$ cat src/rtl/rr_mux_arbiter.sv
// Four-way round-robin arbiter driving a shared 1-bit channel mux, with registered grant/select/valid.
// Optional burst limiting is compiled in with `define BURST_LIMIT_EN (MAX_BURST sets the per-grant cycle cap).
//
// state   | meaning
// --------+---------------------------------------------------------------
// ST_IDLE | no grant active; arbitrates on any request
// ST_GRANT| one requester owns the channel until its req drops (or burst cap)
module rr_mux_arbiter #(
  parameter int MAX_BURST = 4
) (
  input  logic       clk,
  input  logic       rst,
  input  logic [3:0] req,
  input  logic [3:0] i,
  output logic [3:0] grant,
  output logic [1:0] s,
  output logic       valid,
  output logic       y
);

  if (MAX_BURST < 2 || MAX_BURST > 16) begin : g_bad_max_burst
    $error("rr_mux_arbiter: MAX_BURST must be in 2..16");
  end

  typedef enum logic {
    ST_IDLE  = 1'b0,
    ST_GRANT = 1'b1
  } state_t;

  state_t      r_state;
  state_t      w_state_nxt;
  logic [3:0]  r_grant;
  logic [3:0]  w_grant_nxt;
  logic [1:0]  r_s;
  logic [1:0]  w_s_nxt;
  logic [1:0]  r_ptr;
  logic [1:0]  w_ptr_nxt;
  logic        r_valid;
  logic        w_valid_nxt;
  logic [3:0]  w_arb_req;
  logic        w_arb_any;
  logic [1:0]  w_win;
  logic [1:0]  w_idx;
  logic        w_take_win;
  logic        w_burst_end;

`ifdef BURST_LIMIT_EN
  localparam int CNT_W = $clog2(MAX_BURST);
  logic [CNT_W-1:0] r_cnt;
  logic [CNT_W-1:0] w_cnt_nxt;

  assign w_burst_end = (r_cnt == CNT_W'(MAX_BURST - 1));
`else
  assign w_burst_end = 1'b0;
`endif

  // The current owner is masked so a forced release can never re-pick it.
  assign w_arb_req = (r_state == ST_GRANT) ? (req & ~r_grant) : req;

  always_comb begin
    w_win     = r_ptr;
    w_arb_any = 1'b0;
    w_idx     = r_ptr;
    // Scan farthest-first so the closest set bit to ptr is the one left standing.
    for (int k = 3; k >= 0; k--) begin
      w_idx = r_ptr + 2'(k);
      if (w_arb_req[w_idx]) begin
        w_win     = w_idx;
        w_arb_any = 1'b1;
      end
    end
  end

  always_comb begin
    w_state_nxt = r_state;
    w_grant_nxt = r_grant;
    w_s_nxt     = r_s;
    w_valid_nxt = r_valid;
    w_ptr_nxt   = r_ptr;
    w_take_win  = 1'b0;

    case (r_state)
      ST_IDLE: begin
        if (w_arb_any) w_take_win = 1'b1;
      end
      ST_GRANT: begin
        if (!req[r_s]) begin
          if (w_arb_any) begin
            w_take_win = 1'b1;
          end else begin
            w_state_nxt = ST_IDLE;
            w_grant_nxt = 4'b0000;
            w_valid_nxt = 1'b0;
          end
        end else if (w_burst_end && w_arb_any) begin
          w_take_win = 1'b1;
        end
      end
    endcase

    if (w_take_win) begin
      w_state_nxt = ST_GRANT;
      w_grant_nxt = 4'b0001 << w_win;
      w_s_nxt     = w_win;
      w_valid_nxt = 1'b1;
      w_ptr_nxt   = w_win + 2'd1;
    end
  end

`ifdef BURST_LIMIT_EN
  always_comb begin
    w_cnt_nxt = r_cnt + CNT_W'(1);
    if (w_take_win || w_state_nxt != ST_GRANT || w_burst_end) w_cnt_nxt = '0;
  end
`endif

  always_ff @(posedge clk) begin
    if (rst) begin
      r_state <= ST_IDLE;
      r_grant <= 4'b0000;
      r_s     <= 2'b00;
      r_valid <= 1'b0;
      r_ptr   <= 2'b00;
`ifdef BURST_LIMIT_EN
      r_cnt   <= '0;
`endif
    end else begin
      r_state <= w_state_nxt;
      r_grant <= w_grant_nxt;
      r_s     <= w_s_nxt;
      r_valid <= w_valid_nxt;
      r_ptr   <= w_ptr_nxt;
`ifdef BURST_LIMIT_EN
      r_cnt   <= w_cnt_nxt;
`endif
    end
  end

  assign grant = r_grant;
  assign s     = r_s;
  assign valid = r_valid;
  assign y     = r_valid & i[r_s];

endmodule

$ cat config.mk
export PLATFORM = asap7
export DESIGN_NAME = rr_mux_arbiter
export DESIGN_NICKNAME = d
export VERILOG_FILES = /design/src/rtl/rr_mux_arbiter.sv
export SDC_FILE = /design/constraint.sdc
export NUM_CORES = 1
export LEC_CHECK = 0
export BUFFER_PORTS_ARGS = -buffer_cell BUFx4_ASAP7_75t_R
export CAP_MARGIN = 10
export CORE_MARGIN = 0.75
export CORE_UTILIZATION = 60
export CORNER = WC
export CTS_CLUSTER_DIAMETER = 15
export DETAILED_ROUTE_END_ITERATION = 10
export PLACE_DENSITY_LB_ADDON = 0.3
export SLEW_MARGIN = 20
export SYNTH_ARGS = -nofsm -noshare
export SYNTH_HDL_FRONTEND = slang
export SYNTH_SLANG_ARGS = --single-unit
$ cat constraint.sdc
# times in ps, capacitances in fF
create_clock -name clk -period 750 [get_ports clk]
set_input_delay 37.5 -clock clk [delete_from_list [all_inputs] [get_ports clk]]
set_output_delay 37.5 -clock clk [all_outputs]
set_load 0.5 [all_outputs]
### Word level (Yosys, flattened, before mapping)

Index checks and enable logic that the tools add are counted.

* add/subtract/negate cells: 4
* order comparisons: 5
* eq/ne operators: 2
* shift-type cells: 1
* muxes and demuxes: 35
* bitwise operators: 4
* reduce and logical (&&, ||, !) cells: 2

Operator list (count)
* $mux 4: 5
* $mux 1: 19
* $lt 2x3->1 const B: 5
* $bmux 1 s2: 6
* $mux 2: 4
* $add 2x1->2 const B: 2
* $add 2x2->2 const B: 2
* $and 4x4->4: 1
* $not 4->4: 1
* $shl 1x2->4 const A: 1
* $reduce_and 3->1: 1
* $ne 2x1->1 const B: 1
* $ne 2x2->1 const B: 1
* $pmux 1 s2: 1
* $reduce_bool 2->1: 1
* $and 1x1->1: 1
* $not 1->1: 1

* register bits after elaboration: 10
* input port bits: 10
* output and inout bits: 8
* word-level logic and storage cells: 58

### Depth between registers and ports, before layout

Gate-level depths: netlist of the first run.

* depth after elaboration: 14
* depth in mapped cells: 9
* gate-level depth less buffers: 7

### Least setup slack after synthesis of the first run

Ideal clock, no wire load.

* kind: register to register
* start: reg r_ptr[0]
* end: reg r_s[0] (netlist: s[0])
* library setup time: 7.9 ps
* arrival: 475.0 ps
* data required time: 742.1 ps
* slack: 267.1 ps
* cell stages (with the launch flop): 10
* path buffers: 2
* clock period less this slack: 482.9 ps
* path through: DFFHQNx1 > BUFx6f > AND2x2 > AO21x1 > AO32x1 > AO31x2 > AO22x2 > OR2x2 > OA211x2 > BUFx6f

* longest elaborated chain between the ends: 10
* elaborated cells on any way between the ends: 22
* classes of those cells: 3 x add/sub; 19 x mux

RTL lines
* start, declared: line 36 `logic [1:0] r_ptr;`
* start signal, assigned: line 132 `r_ptr <= w_ptr_nxt;`
* $add 2x2->2: line 66 `w_idx = r_ptr + 2'(k);`
* $bmux 1 s2: line 67 `if (w_arb_req[w_idx]) begin`
* $mux 1 (not written as such): line 67
* $mux 1 (4 in a row): line 67
* $mux 1: line 84, 88
* $mux 1: line 87 `if (!req[r_s]) begin`
* $pmux 1 s2: line 82 `case (r_state)`
* end signal, assigned: line 130 `r_s <= w_s_nxt;`
* end, declared: line 34 `logic [1:0] r_s;`

Several ways; a longest one is shown, not always the timed one. The select of a mux whose other input is x is not followed.
A chain may end at the register's enable or synchronous reset.

### Worst setup path in the final report of the first run

Ends and elaborated chain as after synthesis.

==> impl_metrics.env, run 1 <==
export IMPL_synth_area_leader_cell="DFFHQNx1"
export IMPL_p_int_w=0.00005874
export IMPL_syn2layout_area_growth_pct=15.38
export IMPL_fin_tns_setup_ps=0
export IMPL_initial_core_util_pct=63.18
export IMPL_finClkSkew_ps=3.291
export IMPL_slowest_delay_ps=137
export IMPL_ys_ff_latch=10
export IMPL_power_share_combinational_pct=64.0
export IMPL_root_buffer="BUFx2"
export IMPL_placed_cell_area_um2=15.86
export IMPL_die_w_um=6.319
export IMPL_crit_path_max_fanout=14
export IMPL_path_clk_slew_ps=26
export IMPL_clockPowerShare_pct=6.9
export IMPL_drt_iter0_markers=51
export IMPL_crit_type="flop to flop"
export IMPL_cts_setup_buffers=0
export IMPL_synth_area_per_cell_um2=0.1212
export IMPL_layout_drive_gt1_share_pct=45.67
export IMPL_antenna_left=0
export IMPL_final_cell_area_um2=16.08
export IMPL_routed_wl_um=243
export IMPL_cts_hold_repair_buffers=0
export IMPL_peakVddDrop_uv=2334
export IMPL_power_density_mw_per_mm2=6159
export IMPL_cts_sinks=10
export IMPL_h_tree_depth=1
export IMPL_die_area_um2=39.93
export IMPL_grt_pass1_vias=1041
export IMPL_diodes=0
export IMPL_cp_arrival_ps=586
export IMPL_grt_setup_unrepaired="false"
export IMPL_io_buffers=17
export IMPL_slowest_stage="DFFHQNx1"
export IMPL_grt_usage_pct=8.091
export IMPL_slew_violations=0
export IMPL_core_area_um2=22.06
export IMPL_setup_viol=0
export IMPL_drc=0
export IMPL_hold_violations=0
export IMPL_vias=1036
export IMPL_fmax_mhz=1869
export IMPL_async_flop_share_pct=0
export IMPL_grt_max_degree=15
export IMPL_finalCriticalPeriod_ps=535.1
export IMPL_clock_tree_buffer_depth=2
export IMPL_synth_commonest_cells="14 x INVx1, 11 x AND2x2, 10 x AO21x1, 10 x DFFHQNx1"
export IMPL_grt_pass1_wl_um=429
export IMPL_synth_area_um2=13.94
export IMPL_fp_row_count=17
export IMPL_p_switching_w=0.00004012
export IMPL_start_kind="flop"
export IMPL_cap_violations=0
export IMPL_end_kind="flop"
export IMPL_leakage_nw=177.7
export IMPL_max_slew_margin_pct=53.74
export IMPL_post_drt_via_cell_ratio=6.435
export IMPL_cts_buffers=3
export IMPL_synth_seq_area_share_pct=20.92
export IMPL_gp_congestion=0.5031
export IMPL_worst_pin_slew_ps=148.0
export IMPL_outcome="complete, no violations"
export IMPL_path_cells="INVx2 -> AO21x1 -> AO32x1 -> AO31x2 -> AO22x2 -> OR2x2 -> OA211x2"
export IMPL_wire_per_inst_um=1.509
export IMPL_synth_top_area_share_pct=20.92
export IMPL_clock_latency_ps=56
export IMPL_yosys_warnings=1
export IMPL_hpwl_um=203.8
export IMPL_p_sw_share_pct=40.51
export IMPL_period_share_pct=71.35
export IMPL_syn_nets=125
export IMPL_min_path_type="input pin to flop"
export IMPL_crit_required_ps=801
export IMPL_ctsResizeCount=0
export IMPL_grt_overflow_total=0
export IMPL_synth_cell_type_count=25
export IMPL_synthFlopType="DFFHQNx1"
export IMPL_netlist_instances=115
export IMPL_io_pins=18
export IMPL_cts_tree="built"
export IMPL_dr_pass1_iters=2
export IMPL_power_frac_seq_pct=29.1
export IMPL_fin_nets=139
export IMPL_synthMostInstantiatedCell="INVx1"
export IMPL_yosys_top_cells_area="DFFHQNx1 21%, AO211x2 13%, AND2x2 6.9%"
export IMPL_die_h_um=6.319
state kept, by name, summed over array words and instances (netlist names):
| register | cells |
|---|---|
| r_state | 1 |
| r_ptr | 2 |
| s | 2 |
| grant | 4 |
| valid | 1 |
worst max-delay path, delay by kind of cell, from the launching register on:
kind                   cells  cell delay, ps
AOI/OAI and AO/OA          5             264
DFF                        1             137
buffers and inverters      1              78
and+or+nand+nor            1              47
cell usage in the layout (no fill, tap or decap), drive strengths merged, types with 3 or more instances in the layout:
| cell type | synthesis | final |
|---|---|---|
| NAND2 | 8 | 8 |
| AO211 | 8 | 8 |
| OR2 | 5 | 5 |
| INV | 15 | 15 |
| OA21 | 3 | 3 |
| NOR2 | 6 | 6 |
| AOI21 | 4 | 4 |
| AO21 | 10 | 10 |
| OA211 | 7 | 7 |
| OAI21 | 4 | 4 |
| AND2 | 11 | 11 |
| AND3 | 3 | 3 |
| DFFHQN | 10 | 10 |
| BUF | 8 | 20 |
| OR3 | 3 | 3 |
metrics by stage:
step                      std cells  setup slack (ps)   power [W]  utilization (%)  hold slack, ps
after detailed placement        158             223.7  0.00009262            71.91           76.28
after global routing            161             193.1   0.0001039            72.90           9.255
after CTS                       161             219.9  0.00009934            72.90           11.55
after global placement          158             232.8  0.00009173            71.91           76.17
after floorplan                 115             267.1  0.00008464                -           71.89
final                           161             214.9  0.00009904            72.90           12.64
cell type report:
cell class	count	area [um2]
inverters	15	0.6707
flip-flops and latches	10	2.916
clock buffers	3	0.2187
fillers	129	5.978
multi-input cells	82	9.550
repair buffers	17	1.735
well taps	34	0.9914
power by group through the flow:
| stage | Sequential (W) | Clock [W] | Combinational (W) |
|---|---|---|---|
| CTS | 0.0000288 | 0.00000700 | 0.0000635 |
| floorplan | 0.0000258 | 0 | 0.0000588 |
| global placement | 0.0000291 | 0 | 0.0000626 |
| finish | 0.0000288 | 0.00000685 | 0.0000634 |
| global route | 0.0000296 | 0.00000747 | 0.0000669 |
| detailed placement | 0.0000293 | 0 | 0.0000633 |
cells by family after synthesis:
group	share of synthesized area [%]
XOR/XNOR	1.151
buffers and inverters	10.56
flip-flops	20.92
AND/OR/NAND/NOR	22.59
AO/OA/AOI/OAI	44.77
final timing paths:
path                                from        to  slack (ps)  cells after the start
worst max-delay path            r_ptr[0]      s[0]         215                      7
worst min-delay path                 rst  grant[0]          13                      2
worst max register to register  r_ptr[0]      s[0]         215                      7
worst min register to register     valid     valid          98                      1
layer usage:
| metal | vias up | wire length, um | global-route usage (%) |
|---|---|---|---|
| M7 | - | 0 | 0 |
| M6 | 0 | 0 | 0 |
| M5 | 0 | 12 | 3.767 |
| M4 | 18 | 10 | 1.247 |
| M3 | 48 | 123 | 16.44 |
| M2 | 545 | 97 | 17.81 |
| M1 | 425 | - | - |
Power figures use the tool's default switching activity.
==> run 2: changes to the inputs <==
- ABC_AREA: unset -> 1
- CORE_UTILIZATION: 60 -> 56
- clock period: 750 -> 495 ps (I/O delays scaled with it)
==> impl_metrics.env, run 2 <==
export IMPL_setup_viol=0
export IMPL_multiInputGateArea_um2=9.725
export IMPL_cp_top_family="simple AND/OR/NAND/NOR gates"
export IMPL_die_w_um=6.470
export IMPL_fin_tns_setup_ps=0
export IMPL_p_sw_share_pct=48.54
export IMPL_syn2layout_area_growth_pct=21.08
export IMPL_slowest_stage="DFFHQNx1"
export IMPL_vias=968
export IMPL_initial_core_util_pct=57.93
export IMPL_crit_required_ps=537
export IMPL_peakVddDrop_uv=4513
export IMPL_ys_ff_latch=10
export IMPL_die_area_um2=41.86
export IMPL_wl_m4_um=13
export IMPL_yosys_top_cells_area="DFFHQNx1 21%, NAND2x1 13%, OAI21x1 11%"
export IMPL_synth_seq_area_share_pct=21.07
export IMPL_outcome="complete, no violations"
export IMPL_power_w=0.0001875
export IMPL_grt_pass1_wl_um=399
export IMPL_slew_violations=0
export IMPL_clock_latency_ps=59
export IMPL_gp_congestion=0.4987
export IMPL_finalCriticalPeriod_ps=469.6
export IMPL_ctsResizeCount=0
export IMPL_antenna_left=0
export IMPL_p_switching_w=0.00009100
export IMPL_cp_num_cells=10
export IMPL_synth_area_leader_cell="DFFHQNx1"
export IMPL_slowest_delay_ps=119
export IMPL_period_share_pct=94.87
export IMPL_post_drt_via_cell_ratio=5.694
export IMPL_placed_cell_area_um2=16.34
export IMPL_fmax_mhz=2129
export IMPL_async_flop_share_pct=0
export IMPL_seq_area_um2=2.916
export IMPL_min_path_type="input pin to flop"
export IMPL_io_pins=18
export IMPL_cts_buffers=3
export IMPL_clock_tree_buffer_depth=2
export IMPL_regToRegSetupSlack_ps=25
export IMPL_r2r_end="r_ptr[0]"
export IMPL_yosys_warnings=1
export IMPL_path_common_cell="NOR2x2"
export IMPL_hold_worst_slack_ps=20.50
export IMPL_max_slew_margin_pct=68.37
export IMPL_mostFrequentLayoutCells="20 x NAND2x1, 17 x BUFx4, 13 x OAI21x1"
export IMPL_path_cells="OAI21x1 -> NOR2x2 -> NOR2x2 -> NAND2x2 -> NAND3x1 -> INVx1 -> AOI21x1 -> NOR2x2 -> NAND2x2 -> AND3x4"
export IMPL_cap_violations=0
export IMPL_clockPowerShare_pct=7.8
export IMPL_m3_length_um=120
export IMPL_largest_reg_flops=4
export IMPL_drc=0
export IMPL_cts_sinks=10
export IMPL_crit_end="r_ptr[0]"
export IMPL_cp_startpoint="r_state"
export IMPL_power_frac_seq_pct=19.8
export IMPL_netlist_instances=114
export IMPL_fill_cells=135
export IMPL_final_cell_area_um2=16.75
export IMPL_hold_violations=0
export IMPL_synth_top_area_share_pct=21.07
export IMPL_fin_util_pct=70.15
export IMPL_fp_row_count=18
export IMPL_syn_nets=124
export IMPL_grt_setup_unrepaired="false"
export IMPL_synth_area_per_cell_um2=0.1214
export IMPL_grt_usage_pct=7.358
export IMPL_grt_overflow_total=0
export IMPL_path_clk_slew_ps=33
export IMPL_grt_pass1_vias=990
export IMPL_wire_per_inst_um=1.335
export IMPL_start_kind="flop"
export IMPL_h_tree_depth=1
export IMPL_leakage_nw=187.5
export IMPL_core_area_um2=23.88
export IMPL_wl_m2_um=86
export IMPL_power_density_mw_per_mm2=11190
export IMPL_synth_commonest_cells="20 x NAND2x1, 13 x OAI21x1, 12 x INVx1"
export IMPL_synthFlopType="DFFHQNx1"
export IMPL_crit_path_max_fanout=6
export IMPL_grt_max_degree=11
export IMPL_rr_worst_depth=10
export IMPL_finClkSkew_ps=4.430
export IMPL_io_buffers=17
export IMPL_synth_area_um2=13.84
export IMPL_final_common_cell="NAND2x1"
export IMPL_diodes=0
export IMPL_cp_arrival_ps=511
export IMPL_layout_drive_gt1_share_pct=40.30
export IMPL_worst_pin_slew_ps=101.2
export IMPL_crit_buf_inv=1
export IMPL_routed_wl_um=227
export IMPL_r2r_start="r_state"
export IMPL_root_buffer="BUFx2"
export IMPL_power_share_combinational_pct=72.5
export IMPL_synth_cell_type_count=25
export IMPL_cts_tree="built"
export IMPL_drt_iter0_markers=26
export IMPL_die_h_um=6.470
export IMPL_dr_pass1_iters=2
export IMPL_hpwl_um=199.1
export IMPL_p_int_w=0.00009630
export IMPL_crit_type="flop to flop"
export IMPL_fin_nets=145
export IMPL_end_kind="flop"
export IMPL_synthMostInstantiatedCell="NAND2x1"
## run 2: logic make-up (layout without fill, tap and decap cells)
group	after synthesis	after routing	synth area share, %
buf+inv	18	38	8.641
simple gates	49	49	39.30
compound gates	35	35	28.45
flops	10	10	21.07
xor+xnor	2	2	2.529
## run 2: what timing repair did
item	in CTS	in global routing
setup buffers	0	0
hold endpoints to repair	8	0
setup endpoints to repair	0	0
hold buffers	1	0
## run 2: metrics by stage
step	setup slack (ps)	std cells
after global placement	35.42	165
final	25.40	170
after detailed placement	26.78	165
after floorplan	63.25	114
after CTS	26.01	170
after global routing	3.430	170
## run 2: worst min-delay path, cell delays in order
cell,delay [ps]
BUFx2,19
BUFx4,42
AOI21x1,16
## run 2: per-layer routing
| metal | track usage (%) | part of all wire [%] | up-vias |
|---|---|---|---|
| M1 | - | - | 400 |
| M2 | 15.78 | 38 | 512 |
| M3 | 15.86 | 53 | 43 |
| M4 | 1.714 | 5.7 | 13 |
| M5 | 2.197 | 2.6 | 0 |
| M6 | 0 | 0 | 0 |
| M7 | 0 | 0 | - |
## run 2: layout make-up
cell class,count,share of cell area [%]
Multi-Input combinational cell,86,58.05
Sequential cell,10,17.41
Timing Repair Buffer,19,11.66
Tap cell,36,6.266
Inverter,15,4.613
Clock buffer,4,2.002
## run 2: power by group through the flow
stage | clock (W) | combinational, W | sequential, W
3_3_place_gp | 0 | 0.000134 | 0.0000378
2_1_floorplan | 0 | 0.000120 | 0.0000365
6_report | 0.0000145 | 0.000136 | 0.0000371
3_5_place_dp | 0 | 0.000136 | 0.0000380
5_1_grt | 0.0000157 | 0.000143 | 0.0000376
4_1_cts | 0.0000147 | 0.000137 | 0.0000372
## run 2: how the worst min path moves through the flow
stage	cells after the start	from	end
2_1_floorplan	2	rst	grant[0]
3_3_place_gp	2	rst	grant[0]
3_5_place_dp	2	rst	r_state
4_1_cts	3	rst	grant[3]
5_1_grt	3	rst	grant[3]
6_report	3	rst	grant[3]
==> run 3: changes to the inputs <==
- CORE_MARGIN: 0.75 -> 1
- RECOVER_POWER: unset -> 25
==> impl_metrics.env, run 3 (synthesized netlist as in run 2, its figures left out) <==
export IMPL_drt_iter0_markers=2
export IMPL_path_clk_slew_ps=33
export IMPL_leakage_nw=187.5
export IMPL_io_buffers=17
export IMPL_min_path_type="input pin to flop"
export IMPL_finClkSkew_ps=4.829
export IMPL_start_kind="flop"
export IMPL_fin_util_pct=70.15
export IMPL_crit_end="r_ptr[0]"
export IMPL_cts_setup_buffers=0
export IMPL_grt_max_degree=11
export IMPL_wire_per_inst_um=1.394
export IMPL_r2r_end="r_ptr[0]"
export IMPL_multiInputGateArea_um2=9.725
export IMPL_grt_usage_pct=6.486
export IMPL_cp_startpoint="r_state"
export IMPL_cts_hold_repair_buffers=1
export IMPL_m4_usage_pct=2.296
export IMPL_core_area_um2=23.88
export IMPL_initial_core_util_pct=57.93
export IMPL_dp_slack_ps=23.75
export IMPL_diodes=0
export IMPL_cts_tree="built"
export IMPL_grt_pass1_vias=972
export IMPL_max_slew_margin_pct=68.02
export IMPL_drc=0
export IMPL_antenna_left=0
export IMPL_vias=958
export IMPL_rr_worst_depth=10
export IMPL_syn2layout_area_growth_pct=21.08
export IMPL_hold_violations=0
export IMPL_crit_type="flop to flop"
export IMPL_path_cells="OAI21x1 -> NOR2x2 -> NOR2x2 -> NAND2x2 -> NAND3x1 -> INVx1 -> AOI21x1 -> NOR2x2 -> NAND2x2 -> AND3x4"
export IMPL_clock_tree_buffer_depth=2
export IMPL_end_kind="flop"
export IMPL_worst_slack_ps=21.28
export IMPL_cts_sinks=10
export IMPL_finalCriticalPeriod_ps=473.7
export IMPL_fill_cells=138
export IMPL_r2r_start="r_state"
export IMPL_cp_arrival_ps=514
export IMPL_grt_pass1_wl_um=412
export IMPL_cap_violations=0
export IMPL_path_common_cell="NOR2x2"
export IMPL_final_common_cell="NAND2x1"
export IMPL_clock_latency_ps=60
export IMPL_slew_violations=0
export IMPL_grt_setup_unrepaired="false"
export IMPL_ctsResizeCount=0
export IMPL_regToRegSetupSlack_ps=21
export IMPL_largest_reg_flops=4
export IMPL_dp_cells=165
export IMPL_worst_pin_slew_ps=102.3
export IMPL_seq_area_um2=2.916
export IMPL_grt_util_m2_pct=13.88
export IMPL_peakVddDrop_uv=5552
export IMPL_routed_wl_um=237
export IMPL_layoutNonFillerInstCount=170
export IMPL_post_drt_via_cell_ratio=5.635
export IMPL_fin_tns_setup_ps=0
export IMPL_die_h_um=6.970
export IMPL_fp_row_count=18
export IMPL_dr_pass1_iters=2
export IMPL_grt_overflow_total=0
export IMPL_layout_drive_gt1_share_pct=40.30
export IMPL_crit_required_ps=536
export IMPL_root_buffer="BUFx2"
export IMPL_die_area_um2=48.58
export IMPL_die_w_um=6.970
export IMPL_power_density_mw_per_mm2=11240
export IMPL_hpwl_um=209.4
export IMPL_io_pins=18
export IMPL_slowest_stage="DFFHQNx1"
export IMPL_grt_busiest_layer="M2"
export IMPL_h_tree_depth=1
export IMPL_fin_nets=145
export IMPL_cts_buffers=3
export IMPL_outcome="complete, no violations"
export IMPL_gp_congestion=0.4904
export IMPL_slowest_delay_ps=120
export IMPL_fmax_mhz=2111
export IMPL_m3_usage_pct=13.74
export IMPL_mostFrequentLayoutCells="20 x NAND2x1, 17 x BUFx4, 13 x OAI21x1"
export IMPL_period_share_pct=95.70
export IMPL_crit_path_max_fanout=6
export IMPL_setup_viol=0
## run 3: cell counts in the layout (fill, tap and decap cells not counted)
Identical to the previous run, type by type.
## run 3: final cells by class
cell class                 instances  share of cell area, %
clock buffer                       4                  2.002
inverter                          15                  4.613
multi-input combinational         86                  58.05
sequential                        10                  17.41
tap                               36                  6.266
timing repair buffer              19                  11.66
## run 3: how the worst min path moves through the flow
stage          start  endpoint  slack (ps)  cells after the start
2_1_floorplan    rst  grant[0]          65                      2
3_3_place_gp     rst  grant[0]          67                      2
3_5_place_dp     rst  grant[0]          68                      2
4_1_cts          rst  grant[0]          21                      3
5_1_grt          rst  grant[0]          20                      3
6_report         rst  grant[0]          20                      3
## run 3: power breakdown
group	internal, W	switching [W]
Sequential	0.0000311	0.00000623
Clock	0.00000769	0.00000690
Combinational	0.0000576	0.0000787
Total	0.0000963	0.0000918
## run 3: critical path, delay by kind of cell, from the launching register on
family	cells	cell delay, ps
AND/OR/NAND/NOR	7	213
AO/OA/AOI/OAI	2	95
buffers and inverters	1	24
flip-flops	1	120
## run 3: metrics by stage
| stage | hold slack (ps) | total power (W) | instance area, um2 |
|---|---|---|---|
| after global routing | 20.46 | 0.0001955 | 16.75 |
| after detailed placement | 67.64 | 0.0001747 | 16.34 |
| final | 19.55 | 0.0001883 | 16.75 |
| after global placement | 66.73 | 0.0001729 | 16.34 |
| after floorplan | 65.33 | 0.0001561 | 13.84 |
| after CTS | 20.52 | 0.0001889 | 16.75 |
## run 3: layer usage
layer / vias to the layer above / wire [um]
M7: - / 0
M6: 0 / 0
M5: 0 / 6
M4: 12 / 15
M3: 41 / 123
M2: 505 / 92
M1: 400 / -
